`config.mk`:
```
export PLATFORM = ihp-sg13g2
export DESIGN_NAME = mw_add_seq
export DESIGN_NICKNAME = d
export VERILOG_FILES = /design/src/rtl/mw_add_seq_pkg.sv /design/src/rtl/mw_add_seq_adder.sv /design/src/rtl/mw_add_seq.sv
export SDC_FILE = /design/constraint.sdc
export NUM_CORES = 1
export LEC_CHECK = 0
export ABC_AREA = 1
export BUFFER_PORTS_ARGS = -buffer_cell sg13g2_buf_2
export CORE_MARGIN = 25
export CORE_UTILIZATION = 40
export CTS_CLUSTER_SIZE = 8
export DETAILED_ROUTE_END_ITERATION = 10
export HOLD_SLACK_MARGIN = 0.05
export PLACE_DENSITY = 0.63
export SETUP_SLACK_MARGIN = 0.15
export SLEW_MARGIN = 20
export SYNTH_ARGS = -nofsm -noshare
export SYNTH_HDL_FRONTEND = slang
export SYNTH_SLANG_ARGS = --single-unit
```
`constraint.sdc`:
```
create_clock -name clk -period 3.5 [get_ports clk]
set_clock_uncertainty 0.15 [all_clocks]
set_input_delay 0.7 -clock clk [delete_from_list [all_inputs] [get_ports clk]]
set_output_delay 0.7 -clock clk [all_outputs]
set_load 0.1 [all_outputs]
```
`src/rtl/mw_add_seq_pkg.sv`:
```
`default_nettype none
// ============================================================================
// Module   : mw_add_seq_pkg
// Purpose  : Shared definitions for the multi-word sequential adder: the
//            operand-tracking FSM encoding and the word-counter width helper.
// Contents : state_e      - FIRST (next word is word 0) / MID (inside operand)
//            cnt_width()  - width of a counter able to hold 0..max_words
// Revision : 1.0 - initial release
// ============================================================================
package mw_add_seq_pkg;

    typedef enum logic [0:0] {
        ST_FIRST = 1'b0,
        ST_MID   = 1'b1
    } state_e;

    // Counter width for a given maximum word count: $clog2(max_words + 1).
    function automatic int cnt_width(input int max_words);
        return $clog2(max_words + 1);
    endfunction

    localparam int DEF_MAX_WORDS = 8;
    localparam int DEF_CNT_W     = $clog2(DEF_MAX_WORDS + 1);

endpackage
`default_nettype wire

```
`src/rtl/mw_add_seq_adder.sv`:
```
`default_nettype none
// ============================================================================
// Module   : mw_add_seq_adder
// Purpose  : Single-word combinational adder: sum_o = a_i + b_i + cin_i.
// Ports    : a_i, b_i [N-1:0] - operand words
//            cin_i            - carry-in
//            sum_o [N-1:0]    - sum word
//            cout_o           - carry-out
// Revision : 1.0 - initial release
// ============================================================================
module mw_add_seq_adder #(
    parameter int N = 32
) (
    input  logic [N-1:0] a_i,
    input  logic [N-1:0] b_i,
    input  logic         cin_i,
    output logic [N-1:0] sum_o,
    output logic         cout_o
);

    assign {cout_o, sum_o} = {1'b0, a_i} + {1'b0, b_i} + {{N{1'b0}}, cin_i};

endmodule
`default_nettype wire

```
`src/rtl/mw_add_seq.sv`:
```
`default_nettype none
// ============================================================================
// Module   : mw_add_seq
// Purpose  : Streams multi-word operands (least-significant word first) and
//            emits their sum one word per cycle with a single output register
//            stage. Carry is chained between words; an operand ends on s_last
//            or when MAX_WORDS words have been accepted.
// Ports    : clk, rst_n (async, active-low)
//            s_valid/s_ready, s_a, s_b, s_cin, s_last  - input word stream
//            m_valid/m_ready, m_z, m_last, m_cout,
//            m_zero, m_trunc                         - result word stream
// Revision : 1.0 - initial release
// ============================================================================
module mw_add_seq #(
    parameter int N         = 32,
    parameter int MAX_WORDS = 8
) (
    input  logic         clk,
    input  logic         rst_n,
    input  logic         s_valid,
    output logic         s_ready,
    input  logic [N-1:0] s_a,
    input  logic [N-1:0] s_b,
    input  logic         s_cin,
    input  logic         s_last,
    output logic         m_valid,
    input  logic         m_ready,
    output logic [N-1:0] m_z,
    output logic         m_last,
    output logic         m_cout,
    output logic         m_zero,
    output logic         m_trunc
);
    import mw_add_seq_pkg::*;

    localparam int CNT_W = cnt_width(MAX_WORDS);

    state_e             state_q, state_d;
    logic [CNT_W-1:0]   cnt_q, cnt_d;
    logic               carry_q, carry_d;
    logic               zacc_q, zacc_d;
    logic               m_valid_q, m_valid_d;
    logic [N-1:0]       m_z_q, m_z_d;
    logic               m_last_q, m_last_d;
    logic               m_cout_q, m_cout_d;
    logic               m_zero_q, m_zero_d;
    logic               m_trunc_q, m_trunc_d;

    logic               w_accept;
    logic               w_cin;
    logic [N-1:0]       w_sum;
    logic               w_cout;
    logic               w_cnt_max;
    logic               w_end;
    logic               w_zall;

    // The output register can take a new word whenever it is empty or being drained.
    assign s_ready  = !m_valid_q || m_ready;
    assign w_accept = s_valid && s_ready;

    // Word 0 takes the external carry-in; later words take the chained carry.
    assign w_cin = (state_q == ST_FIRST) ? s_cin : carry_q;

    mw_add_seq_adder #(
        .N (N)
    ) u_adder (
        .a_i    (s_a),
        .b_i    (s_b),
        .cin_i  (w_cin),
        .sum_o  (w_sum),
        .cout_o (w_cout)
    );

    // cnt_q holds words already accepted in this operand, so the current word
    // is the MAX_WORDS-th one when cnt_q equals MAX_WORDS-1.
    assign w_cnt_max = (cnt_q == CNT_W'(MAX_WORDS - 1));
    assign w_end     = s_last || w_cnt_max;

    // Running "all words zero" flag; word 0 starts a fresh accumulation.
    assign w_zall = (w_sum == '0) && ((state_q == ST_FIRST) || zacc_q);

    always_comb begin
        state_d   = state_q;
        cnt_d     = cnt_q;
        carry_d   = carry_q;
        zacc_d    = zacc_q;
        m_valid_d = m_valid_q;
        m_z_d     = m_z_q;
        m_last_d  = m_last_q;
        m_cout_d  = m_cout_q;
        m_zero_d  = m_zero_q;
        m_trunc_d = m_trunc_q;

        if (w_accept) begin
            m_valid_d = 1'b1;
            m_z_d     = w_sum;
            m_last_d  = w_end;
            m_cout_d  = w_end && w_cout;
            m_zero_d  = w_end && w_zall;
            m_trunc_d = w_cnt_max && !s_last;
            if (w_end) begin
                state_d = ST_FIRST;
                cnt_d   = '0;
                carry_d = 1'b0;
                zacc_d  = 1'b0;
            end else begin
                state_d = ST_MID;
                cnt_d   = cnt_q + CNT_W'(1);
                carry_d = w_cout;
                zacc_d  = w_zall;
            end
        end else if (m_ready) begin
            m_valid_d = 1'b0;
        end
    end

    always_ff @(posedge clk or negedge rst_n) begin
        if (!rst_n) begin
            state_q   <= ST_FIRST;
            cnt_q     <= '0;
            carry_q   <= 1'b0;
            zacc_q    <= 1'b0;
            m_valid_q <= 1'b0;
            m_z_q     <= '0;
            m_last_q  <= 1'b0;
            m_cout_q  <= 1'b0;
            m_zero_q  <= 1'b0;
            m_trunc_q <= 1'b0;
        end else begin
            state_q   <= state_d;
            cnt_q     <= cnt_d;
            carry_q   <= carry_d;
            zacc_q    <= zacc_d;
            m_valid_q <= m_valid_d;
            m_z_q     <= m_z_d;
            m_last_q  <= m_last_d;
            m_cout_q  <= m_cout_d;
            m_zero_q  <= m_zero_d;
            m_trunc_q <= m_trunc_d;
        end
    end

    assign m_valid = m_valid_q;
    assign m_z     = m_z_q;
    assign m_last  = m_last_q;
    assign m_cout  = m_cout_q;
    assign m_zero  = m_zero_q;
    assign m_trunc = m_trunc_q;

endmodule
`default_nettype wire

```
Word-level counts from Yosys, hierarchy flattened --
Cells that the tools add are included.
Word-level totals: output and inout port bits 38, register bits 44, bits of input ports 70, word-level logic and storage cells 34
Cells by class: bitwise operators 1, multiplexer cells 7, add/sub/neg operators 3, reductions and logical operators 12, eq/ne operators 1
Operators with widths (number):
- 32-bit by 32-bit adder with 33-bit output | 1
- 33-bit by 1-bit adder with 33-bit output | 1
- 32-bit logical NOT | 1
- 1-bit two-way mux | 6
- 1-bit logical AND | 5
- 4-bit by 1-bit adder with 4-bit output, second input constant | 1
- 4-bit by 3-bit equality test with 1-bit output, second input constant | 1
- 4-bit two-way mux | 1
- 1-bit logical OR | 3
- 1-bit logical NOT | 2
- 2-bit nonzero test | 1
- 1-bit NOT | 1

Logic depth before layout (Yosys ltp) --
Gate-level depths: netlist of run 1.
word-level depth 5, mapped depth 40, depth with buffers taken out 40

By module --
Synthesis of run 1 repeated with hierarchy kept, for this count alone.
Second synthesis, totals: cell total of the unflattened synthesis 450, area, all modules 5953.0 um2
By module, submodules not included:
- mw_add_seq | cells each 155, instances 1, area an instance 3421.9 um2
- mw_add_seq_adder | cells each 295, instances 1, area an instance 2531.1 um2

Least setup slack after synthesis of run 1 --
OpenSTA, ideal clock, no wires.
path kind in2reg, start point input port s_b[0], end point register m_zero_q (netlist: m_zero), arrival time 2686 ps, library setup time 119 ps, cell stages on the path 36, buffers on the path 0, required time 3231 ps, path slack 545 ps, cell sequence xor2_1 > nand2_2 > nand2_2 > nand2_2 > nand2_2 > nand2_2 > nand2_2 > nand2_2 > nand2_2 > xor2_1 > nand2_1 > nor2_1 > nand2_1 > nor2_2 > nand2_2 > nor2_2 > nand2_1 > nor2_2 > nand2_1 > nor2_2 > nand2_2 > nor2_2 > nand2_2 > nor2b_1 > nand2_1 > nor2b_2 > nand2_1 > nor2b_1 > nand2_1 > nor2b_2 > nand2_2 > nor2b_1 > nand3_1 > nor2_2 > nand3_1 > nand2_1
Between the ends: longest elaborated chain between the ends 5
Ends and longest elaborated chain:
- from (decl) | line mw_add_seq.sv:23 | input logic [N-1:0] s_b,
- 32-bit by 32-bit adder with 33-bit output | line mw_add_seq_adder.sv:21 | assign {cout_o, sum_o} = {1'b0, a_i} + {1'b0, b_i} + {{N{1'b0}}, cin_i};
- 33-bit by 1-bit adder with 33-bit output | line mw_add_seq_adder.sv:21
- 32-bit logical NOT | line mw_add_seq.sv:80 | assign w_zall = (w_sum == '0) && ((state_q == ST_FIRST) || zacc_q);
- 1-bit logical AND | line mw_add_seq.sv:80
- 1-bit logical AND | line mw_add_seq.sv:99 | m_zero_d = w_end && w_zall;
- to (signal assigned) | line mw_add_seq.sv:138 | m_zero_q <= m_zero_d;
- to (decl) | line mw_add_seq.sv:46 | logic m_zero_q, m_zero_d;
No other way between the ends. A chain may end at the register's enable or synchronous reset.

Worst setup path in the final report of run 1 --
start point input port s_b[0], end point register zacc_q
Between the ends: longest elaborated chain between the ends 5
Ends and longest elaborated chain:
- 32-bit by 32-bit adder with 33-bit output | line mw_add_seq_adder.sv:21
- 33-bit by 1-bit adder with 33-bit output | line mw_add_seq_adder.sv:21
- 32-bit logical NOT | line mw_add_seq.sv:80
- 1-bit logical AND | line mw_add_seq.sv:80
- 1-bit two-way mux | line mw_add_seq.sv:101 | if (w_end) begin
- to (signal assigned) | line mw_add_seq.sv:133 | zacc_q <= zacc_d;
- to (decl) | line mw_add_seq.sv:41 | logic zacc_q, zacc_d;
No other way between the ends.

==> results of run 1 <==
==> routing by layer <==
layer / track usage / up-vias
Metal1: - / 1832
Metal2: 0.138 / 1308
Metal3: 0.0916 / 12
Metal4: 0 / 0
Metal5: 0 / -
==> how the worst max path moves through the flow <==
| stage | startpoint | end | slack [ns] |
|---|---|---|---|
| 4_1_cts | s_a[0] | zacc_q$_DFFE_PN0P_ | 0.43 |
| 3_3_place_gp | s_a[0] | zacc_q$_DFFE_PN0P_ | 0.25 |
| 5_1_grt | s_b[0] | zacc_q$_DFFE_PN0P_ | 0.15 |
| 2_1_floorplan | s_b[0] | m_zero$_DFFE_PN0P_ | 0.54 |
| 6_report | s_b[0] | zacc_q$_DFFE_PN0P_ | 0.46 |
| 3_5_place_dp | s_a[0] | zacc_q$_DFFE_PN0P_ | 0.22 |
==> critical path, delay by kind of cell <==
family	cells	cell delay, ns
xor gates and xnor gates	2	0.28
buffers and inverters	1	0.06
and+or+nand+nor	34	1.99
==> what timing repair did <==
item / CTS / global route
resized for setup: 0 / 3
setup buffers: 0 / 1
endpoints found under the setup margin: 0 / 1
==> through the flow <==
| step | instances | util | setup slack (ns) | hold slack, ns |
|---|---|---|---|---|
| after global placement | 613 | 0.480 | 0.249 | 0.106 |
| after CTS | 626 | 0.490 | 0.433 | 0.121 |
| after floorplan | 496 | - | 0.545 | 0.0963 |
| after global routing | 627 | 0.492 | 0.150 | 0.133 |
| after detailed placement | 613 | 0.480 | 0.216 | 0.108 |
| final | 627 | 0.492 | 0.461 | 0.127 |
==> power by group <==
part,switching (mW),internal [mW]
combinational,0.509,0.179
sequential,0.0363,0.807
clock,0.115,0.0980
==> flip-flops by register name, indices dropped and copies added, names as in the netlist <==
| name | flops |
|---|---|
| m_last | 1 |
| m_trunc | 1 |
| state_q | 1 |
| cnt_q | 4 |
| m_zero | 1 |
| m_valid | 1 |
| zacc_q | 1 |
| m_cout | 1 |
| m_z | 32 |
| carry_q | 1 |
==> synthesized netlist by cell type <==
cell      number  area [um^2]
nand2b_1       3         27.2
buf_1          7         50.8
nor2b_2        2         25.4
dfrbpq_1      44         2160
nand2b_2       1         14.5
a21oi_1       48          435
or3_1          1         12.7
a221oi_1       1         14.5
nor2_1        83          602
nor2b_1        9         81.6
mux2_1        12          218
nand2_1      105          762
nor2_2         7         76.2
and2_1         1         9.07
nor3_1         2         18.1
xnor2_1       13          189
a21o_1         2         25.4
o21ai_1        7         63.5
or2_1         12          109
inv_1         59          321
nand3_1       18          163
nand2_2       44          479
xor2_1        13          189
inv_2          1         7.26
a22oi_1        1         10.8
==> area by class of cell <==
cell class / instances / area [um^2] / share of cell area
Clock buffer: 9 / 131 / 0.0180
Multi-Input combinational cell: 385 / 3540 / 0.486
Clock inverter: 4 / 21.8 / 0.00299
Inverter: 60 / 328 / 0.0451
Timing Repair Buffer: 125 / 1100 / 0.151
Sequential cell: 44 / 2160 / 0.296
==> cells by family (layout without fill, tap and decap cells) <==
| family | after synthesis | after routing |
|---|---|---|
| compound gates | 59 | 59 |
| flops | 44 | 44 |
| buf+inv | 67 | 198 |
| xor+xnor | 26 | 26 |
| mux | 12 | 12 |
| simple gates | 288 | 288 |
==> results by group, run 1 <==
Drt
  – Detailed Routing Iterations Pass 1: 4
  – Via count: ~3200
  – DR WL/cell: roughly 20 um
  – ANT nets after route: 0
  – DRC violations left: 0
  – WL Metal4: approximately 80 um
  – Metal3 routed WL: about 5.5 mm
  – Final wirelength: approximately 12 mm
  – Via-per-instance ratio: around 5
  – Routed Metal2 length: 6.82 mm
  – Initial DRC Count: about 110
  – Top sig layer: Metal4

Timing
  – Fin. Hold Viols: 0
  – Final min period: between 3 and 4 ns
  – Final setup violation count: 0
  – Sum Neg Setup Slack: 0 ns
  – Ratio of final minimum period to clock period: 0.868
  – FMAX: around 330 MHz
  – Max-fanout violation count: 0
  – Slew @ Worst Pin: approximately 0.24 ns
  – Headroom to the max-slew limit: 0.906
  – RSZ-0062 raised after global routing: no
  – Slew Viols, Final: 0

CTS
  – Root Buffer: buf_4
  – Max Buffers Root-to-Sink: 2
  – CTS tree: done
  – Clock latency on the worst-skew pair: 0.23 ns
  – Reg clk slew, reported paths: 0.05 ns
  – Cts hold-fix bufs: 0
  – H-tree Lvls: 3
  – Inserted Clock Buffers: 9
  – Clock sinks: 44

Floorplan
  – Die X: ~170 um
  – Die Y: 173 um
  – Starting Density: 0.409
  – Num tapcells: 0
  – FP Rows: 32
  – Core Footprint: about 15000 um^2
  – IO Pins: 108
  – Die area: between 20000 and 30000 um^2

Synthesis
  – Post-synth net total: between 500 and 600
  – Simple-gate portion of the synthesized area: 0.393
  – Synthesized instance count: 496
  – FF+latch count, synth: 44
  – Sequential element share of the synthesized area: 0.356
  – Post-synthesis mux area share: 0.0359
  – Post-synth cell types: 25
  – XOR/XNOR Fraction of Synth Area: 0.0623
  – Largest family of logic cells by synthesized area: simple AND/OR/NAND/NOR gates
  – Synthesized cell area: around 6000 um^2
  – Number of synthesis warnings: 1
  – Post-synthesis average cell area: 12.2 um^2
  – Post-synthesis compound-gate area fraction: 0.0907

Place
  – Detail Placement HPWL: 10.7 mm
  – # port buffers: roughly 110
  – DP Area: between 7000 and 8000 um^2
  – Placer congestion estimate: 0.507

Power and ir drop
  – Leak Pwr: approximately 500 nW
  – Maximum VDD drop: approximately 7400 uV
  – PD cells: ~240 nW/um^2
  – Pwr Total: 1.74 mW

Cells and area
  – Layout filler cell count: 948
  – Fin area: between 7000 and 8000 um^2
  – Fraction of layout cells with a size suffix above 1: 0.278
  – Ant diodes: 0
  – Nets: ~700
  – Most common cell after layout, fill and taps aside: buf_2
  – Highest-count cells in the layout ignoring fill and taps: buf_2, nand2_1, nor2_1
  – Area grow syn2layout: 20.1%

Critical path
  – R2R Path End: zacc_q$_DFFE_PN0P_
  – CP Data Required Time: 3.46 ns
  – Critical path launch point type: primary input
  – Slowest CP cell: xor2_1
  – Critical setup path kind: in -> reg
  – Critical Path End Type: flop
  – Reg2Reg Depth: 39
  – RR Startpoint: state_q$_DFFE_PN0P_
  – Worst Path Arrival: 3.00 ns
  – Worst-path maximum fanout: 2
  – Slowest stage delay, CP: roughly 0.15 ns
  – Reg2reg setup slack: 0.81 ns
  – Most used cell, CP: nand2_2

Global routing
  – Largest net degree at the start of global routing: 9
  – Global-route wire length before repair: around 20 mm
  – Global route overflow: 0
  – Initial antenna violation count: 0
  – Vias in the first global route: roughly 3400
  – Total GRT Usage: 0.0561

Worst hold path
  – WHS Endpoint: cnt_q[3]$_DFFE_PN0P_
  – Hold path startpoint: cnt_q[3]$_DFFE_PN0P_
  – Hold path cells: 2
  – Hold crit path type: reg -> reg

Job
  – Number of max-cap violations: 0

Run status
  – Status: completed
(Power assumes the default switching activity.)
==> run 2, diff against run 1 <==
--- a/config.mk
+++ b/config.mk
@@ -7,6 +7,7 @@
 export LEC_CHECK = 0
 export ABC_AREA = 1
 export BUFFER_PORTS_ARGS = -buffer_cell sg13g2_buf_2
+export CORE_ASPECT_RATIO = 0.5
 export CORE_MARGIN = 25
 export CORE_UTILIZATION = 40
 export CTS_CLUSTER_SIZE = 8
==> results by group, run 2 (same netlist as run 1, synthesis figures left out) <==
Run status
  – Status: completed

Global routing
  – Initial antenna violation count: 0 (unchanged)
  – Total GRT Usage: 0.0538 (-0.00227)
  – Largest net degree at the start of global routing: 9 (unchanged)
  – Global route overflow: 0 (unchanged)
  – Vias in the first global route: 3391 (+0.74%)
  – Global-route wire length before repair: 19.9 mm (-0.40%)

Worst hold path
  – Hold crit path type: reg -> reg
  – Hold path cells: 2 (unchanged)

Critical path
  – Worst-path maximum fanout: 3 (+1)
  – Crit-path leading delay family: simple AND/OR/NAND/NOR gates
  – Most used cell, CP: nand2_2
  – Reg2Reg Depth: 35 (-10%)
  – Critical setup path kind: in -> reg
  – Slowest stage delay, CP: 0.17 ns (+0.02 ns)
  – CP Data Required Time: 3.40 ns (-0.06 ns)
  – Critical Path End Type: flop
  – Crit path buffers/inverters: 1 (unchanged)
  – Worst Path Arrival: 3.01 ns (about the same)
  – Critical path launch point type: primary input
  – Levels on crit path: 37 (unchanged)
  – Slowest CP cell: xor2_1

Drt
  – DRC violations left: 0 (unchanged)
  – Final wirelength: 12.7 mm (+2.3%)
  – Via-per-instance ratio: 5.05 (+0.44%)
  – ANT nets after route: 0 (unchanged)
  – DR WL/cell: 20.1 um (+1.5%)
  – Via count: 3191 (+1.2%)
  – Detailed Routing Iterations Pass 1: 4 (unchanged)
  – Initial DRC Count: 109 (+1.9%)

Timing
  – Final min period: 3.11 ns (+0.0721 ns)
  – Final WS setup: 0.389 ns (-0.0721 ns)
  – FMAX: 321 MHz (-2.3%)
  – Hold slack final: 0.114 ns (-0.0134 ns)
  – Max-fanout violation count: 0 (unchanged)
  – Final setup violation count: 0 (unchanged)
  – RSZ-0062 raised after global routing: yes
  – Slew Viols, Final: 0 (unchanged)
  – Ratio of final minimum period to clock period: 0.889 (+0.0206)
  – Sum Neg Setup Slack: 0 ns (unchanged)
  – Slew @ Worst Pin: 0.233 ns (-0.00328 ns)
  – Fin. Hold Viols: 0 (unchanged)
  – Headroom to the max-slew limit: 0.907 (+0.00131)

Power and ir drop
  – PD cells: 249 nW/um^2 (+3.7%)
  – Maximum VDD drop: 4310 uV (-42%)
  – Leak Pwr: 465 nW (-6.3%)
  – Pwr Total: 1.86 mW (+6.7%)

Cells and area
  – Sequential cell area: 2160 um^2 (unchanged)
  – Fraction of layout cells with a size suffix above 1: 0.285 (+0.00730)
  – Most common cell after layout, fill and taps aside: buf_2
  – Fin area: 7490 um^2 (+2.9%)
  – Highest-count cells in the layout ignoring fill and taps: buf_2, nand2_1, nor2_1
  – Cell Count, Final, Fillers Out: 632 (+0.80%)
  – Multi-input logic area: 3560 um^2 (+0.62%)
  – Post-layout util: 0.520 (+0.0282)
  – Ant diodes: 0 (unchanged)
  – Area grow syn2layout: 23.6%
  – Nets: 700 (+0.72%)
  – Layout filler cell count: 903 (-4.7%)
  – Max reg flops: 32 (unchanged)

Job
  – Number of max-cap violations: 0 (unchanged)

Place
  – Placer congestion estimate: 0.491 (-3.1%)
  – # port buffers: 107 (unchanged)
  – Cell Count Post-Placement: 611 (-0.33%)
  – Post-Place Worst Slack: 0.200 ns (-0.0159 ns)
  – Detail Placement HPWL: 10.8 mm (+0.89%)
  – DP Area: 7090 um^2 (-0.20%)

CTS
  – H-tree Lvls: 3 (unchanged)
  – Clock latency on the worst-skew pair: 0.17 ns (-0.06 ns)
  – Inserted Clock Buffers: 9 (unchanged)
  – CTS tree: done
  – Root Buffer: buf_8
  – Cts hold-fix bufs: 0 (unchanged)
  – Reg clk slew, reported paths: 0.03 ns (-0.02 ns)
  – Clock sinks: 44 (unchanged)
  – Max Buffers Root-to-Sink: 2 (unchanged)

Floorplan
  – Die X: 224 um (+29%)
  – Num tapcells: 0 (unchanged)
  – FP Rows: 22 (-31%)
  – Die Y: 137 um (-21%)
  – Core Footprint: 14400 um^2 (-2.7%)
  – Die area: 30700 um^2 (+2.5%)
  – Starting Density: 0.421 (+0.0112)
  – IO Pins: 108 (unchanged)
## run 2: what timing repair did
action | in CTS | in global routing
setup endpoints to repair | 0 | 2
endpoints found under the hold margin | 0 | 0
resized for setup | 0 | 13
setup buffers | 0 | 8
## run 2: area by class of cell
class                   count  share of cell area
clock buffers               9              0.0283
multi-input cells         385               0.476
inverters                  60              0.0438
flip-flops and latches     44               0.288
repair buffers            130               0.162
clock inverters             4             0.00291
## run 2: layer usage
metal | track usage | vias up | wire (um) | part of all wire
Metal5 | 0 | - | 0 | 0
Metal4 | 0 | 0 | 39 | 0.0031
Metal3 | 0.0852 | 4 | 5210 | 0.41
Metal2 | 0.136 | 1347 | 7440 | 0.59
Metal1 | - | 1840 | - | -
## run 2: tightest hold or removal path, cell delays in order (launching register included)
cell and delay [ns]:
dfrbpq_1 0.17, inv_1 0.03, a21oi_1 0.03
## run 2: worst paths after layout
| check | from | slack (ns) | endpoint |
|---|---|---|---|
| setup / recovery | s_a[0] | 0.39 | m_zero$_DFFE_PN0P_ |
| hold / removal | cnt_q[3]$_DFFE_PN0P_ | 0.11 | cnt_q[3]$_DFFE_PN0P_ |
| setup reg to reg | state_q$_DFFE_PN0P_ | 0.79 | m_zero$_DFFE_PN0P_ |
| hold reg to reg | cnt_q[3]$_DFFE_PN0P_ | 0.11 | cnt_q[3]$_DFFE_PN0P_ |
| max in group asynchronous | rst_n | 1.90 | m_z[22]$_DFFE_PN0P_ |
| min in group asynchronous | rst_n | 0.59 | m_z[0]$_DFFE_PN0P_ |
## run 2: power by group
part           switching (mW)  internal (mW)
logic                   0.514          0.186
clock network           0.126          0.192
registers              0.0327          0.810
total                   0.673           1.19
==> run 3, diff against run 2 <==
==> constraint.sdc (replaced) <==
create_clock -name clk -period 3.5 [get_ports clk]
set_clock_uncertainty 0.15 [all_clocks]
set_input_delay 0.35 -clock clk [delete_from_list [all_inputs] [get_ports clk]]
set_output_delay 0.35 -clock clk [all_outputs]
set_load 0.1 [all_outputs]
==> results by group, run 3 (same netlist as run 1, synthesis figures left out) <==
Power and ir drop
  – Maximum VDD drop: 2180 uV (-49%)
  – Pwr Total: 1.85 mW (-0.50%)
  – PD cells: 253 nW/um^2 (+1.7%)
  – Leak Pwr: 474 nW (+1.8%)

Timing
  – Final setup violation count: 0 (unchanged)
  – FMAX: 354 MHz (+10%)
  – RSZ-0062 raised after global routing: no
  – Slew @ Worst Pin: 0.239 ns (+0.00580 ns)
  – Max-fanout violation count: 0 (unchanged)
  – Headroom to the max-slew limit: 0.905 (-0.00231)
  – Slew Viols, Final: 0 (unchanged)
  – Sum Neg Setup Slack: 0 ns (unchanged)
  – Fin. Hold Viols: 0 (unchanged)
  – Ratio of final minimum period to clock period: 0.808 (-0.0813)
  – Final min period: 2.83 ns (-0.284 ns)

Critical path
  – Worst Path Arrival: 2.73 ns (-0.28 ns)
  – Slowest CP cell: xor2_1
  – RR Startpoint: state_q$_DFFE_PN0P_
  – Critical path launch point type: primary input
  – Crit-path leading delay family: simple AND/OR/NAND/NOR gates
  – Reg2Reg Depth: 37 (+5.7%)
  – Most used cell, CP: nand2_2
  – Critical setup path kind: in -> reg
  – Crit path buffers/inverters: 1 (unchanged)
  – R2R Path End: m_zero$_DFFE_PN0P_
  – Reg2reg setup slack: 0.74 ns (-0.05 ns)
  – Slowest stage delay, CP: 0.14 ns (-0.03 ns)
  – Worst-path maximum fanout: 2 (-1)
  – Critical Path End Type: flop
  – CP Data Required Time: 3.40 ns (about the same)

Floorplan
  – FP Rows: 22 (unchanged)
  – IO Pins: 108 (unchanged)
  – Die area: 30700 um^2 (unchanged)
  – Die X: 224 um (unchanged)
  – Num tapcells: 0 (unchanged)
  – Starting Density: 0.421 (unchanged)
  – Die Y: 137 um (unchanged)
  – Core Footprint: 14400 um^2 (unchanged)

CTS
  – Clock latency on the worst-skew pair: 0.17 ns (about the same)
  – Post-CTS Resized: 0 (unchanged)
  – Post-CTS Setup Bufs: 0 (unchanged)
  – CTS tree: done
  – Clock sinks: 44 (unchanged)
  – Reg clk slew, reported paths: 0.03 ns (about the same)
  – Cts hold-fix bufs: 0 (unchanged)
  – Root Buffer: buf_8
  – H-tree Lvls: 3 (unchanged)
  – Inserted Clock Buffers: 9 (unchanged)
  – Max Buffers Root-to-Sink: 2 (unchanged)

Cells and area
  – Multi-input logic area: 3530 um^2 (-1.0%)
  – Most common cell after layout, fill and taps aside: buf_2
  – Post-layout util: 0.509 (-0.0111)
  – Area grow syn2layout: 21.0%
  – Fraction of layout cells with a size suffix above 1: 0.274 (-0.0112)
  – Ant diodes: 0 (unchanged)
  – Layout filler cell count: 904 (+0.11%)
  – Max reg flops: 32 (unchanged)
  – Nets: 693 (-1.0%)
  – Fin area: 7330 um^2 (-2.1%)
  – Highest-count cells in the layout ignoring fill and taps: buf_2, nand2_1, nor2_1
  – Sequential cell area: 2160 um^2 (unchanged)

Global routing
  – Global route overflow: 0 (unchanged)
  – Global-route wire length before repair: 20.8 mm (+4.6%)
  – Largest net degree at the start of global routing: 9 (unchanged)
  – Vias in the first global route: 3471 (+2.4%)
  – Initial antenna violation count: 0 (unchanged)
  – Total GRT Usage: 0.0563 (+0.00247)

Worst hold path
  – Hold crit path type: reg -> reg
  – Hold path startpoint: cnt_q[3]$_DFFE_PN0P_
  – Hold path cells: 2 (unchanged)
  – WHS Endpoint: cnt_q[3]$_DFFE_PN0P_

Drt
  – Metal3 routed WL: 5.28 mm (+1.4%)
  – DRC violations left: 0 (unchanged)
  – Via count: 3218 (+0.85%)
  – Routed Metal2 length: 7.26 mm (-2.5%)
  – Initial DRC Count: 142 (+30%)
  – ANT nets after route: 0 (unchanged)
  – Final wirelength: 12.7 mm (about the same)
  – Via-per-instance ratio: 5.15 (+2.0%)
  – Detailed Routing Iterations Pass 1: 4 (unchanged)
  – WL Metal4: 159 um (+310%)
  – DR WL/cell: 20.3 um (+1.2%)

Run status
  – Status: completed

Place
  – # port buffers: 107 (unchanged)
  – DP Area: 7100 um^2 (+0.10%)
  – Placer congestion estimate: 0.488 (-0.57%)
  – Detail Placement HPWL: 11.1 mm (+2.2%)

Job
  – Number of max-cap violations: 0 (unchanged)
-- run 3: changes by cell type in the layout (fill, tap and decap cells not counted), sizes merged --
cell,previous run,this run
buf,139,132
-- run 3: worst min-delay path, cell delays in order (launching register included) --
cell	delay [ns]
dfrbpq_1	0.17
inv_1	0.03
a21oi_1	0.03
-- run 3: area by class of cell --
cell class | instances | area share
clock buffer | 9 | 0.0290
clock inverter | 4 | 0.00297
inverter | 60 | 0.0448
multi-input combinational | 385 | 0.481
sequential | 44 | 0.294
timing repair buffer | 123 | 0.148
-- run 3: through the flow --
| stage | setup slack, ns | hold slack [ns] | instances |
|---|---|---|---|
| after global routing | 0.339 | 0.132 | 625 |
| after global placement | 0.603 | 0.107 | 612 |
| after floorplan | 0.895 | 0.0963 | 496 |
| after detailed placement | 0.530 | 0.111 | 612 |
| final | 0.673 | 0.114 | 625 |
| after CTS | 0.673 | 0.120 | 625 |
-- run 3: layer usage --
| layer | global-route usage | share of wire | vias to the layer above |
|---|---|---|---|
| Metal5 | 0 | 0 | - |
| Metal4 | 0 | 0.013 | 0 |
| Metal2 | 0.145 | 0.57 | 1367 |
| Metal3 | 0.0865 | 0.42 | 25 |
| Metal1 | - | - | 1826 |
-- run 3: worst max-delay path by stage --
stage,startpoint,endpoint,slack (ns),cells after the start
4_1_cts,s_a[0],zacc_q$_DFFE_PN0P_,0.67,37
3_5_place_dp,s_a[0],zacc_q$_DFFE_PN0P_,0.53,37
2_1_floorplan,s_b[0],m_zero$_DFFE_PN0P_,0.89,36
3_3_place_gp,s_a[0],m_zero$_DFFE_PN0P_,0.60,37
6_report,s_a[0],m_zero$_DFFE_PN0P_,0.67,37
5_1_grt,s_a[0],zacc_q$_DFFE_PN0P_,0.34,37
-- run 3: power by group --
group,internal [mW],switching [mW],total [mW]
Clock,0.192,0.127,0.320
Sequential,0.810,0.0343,0.844
Combinational,0.178,0.511,0.689
Total,1.18,0.672,1.85
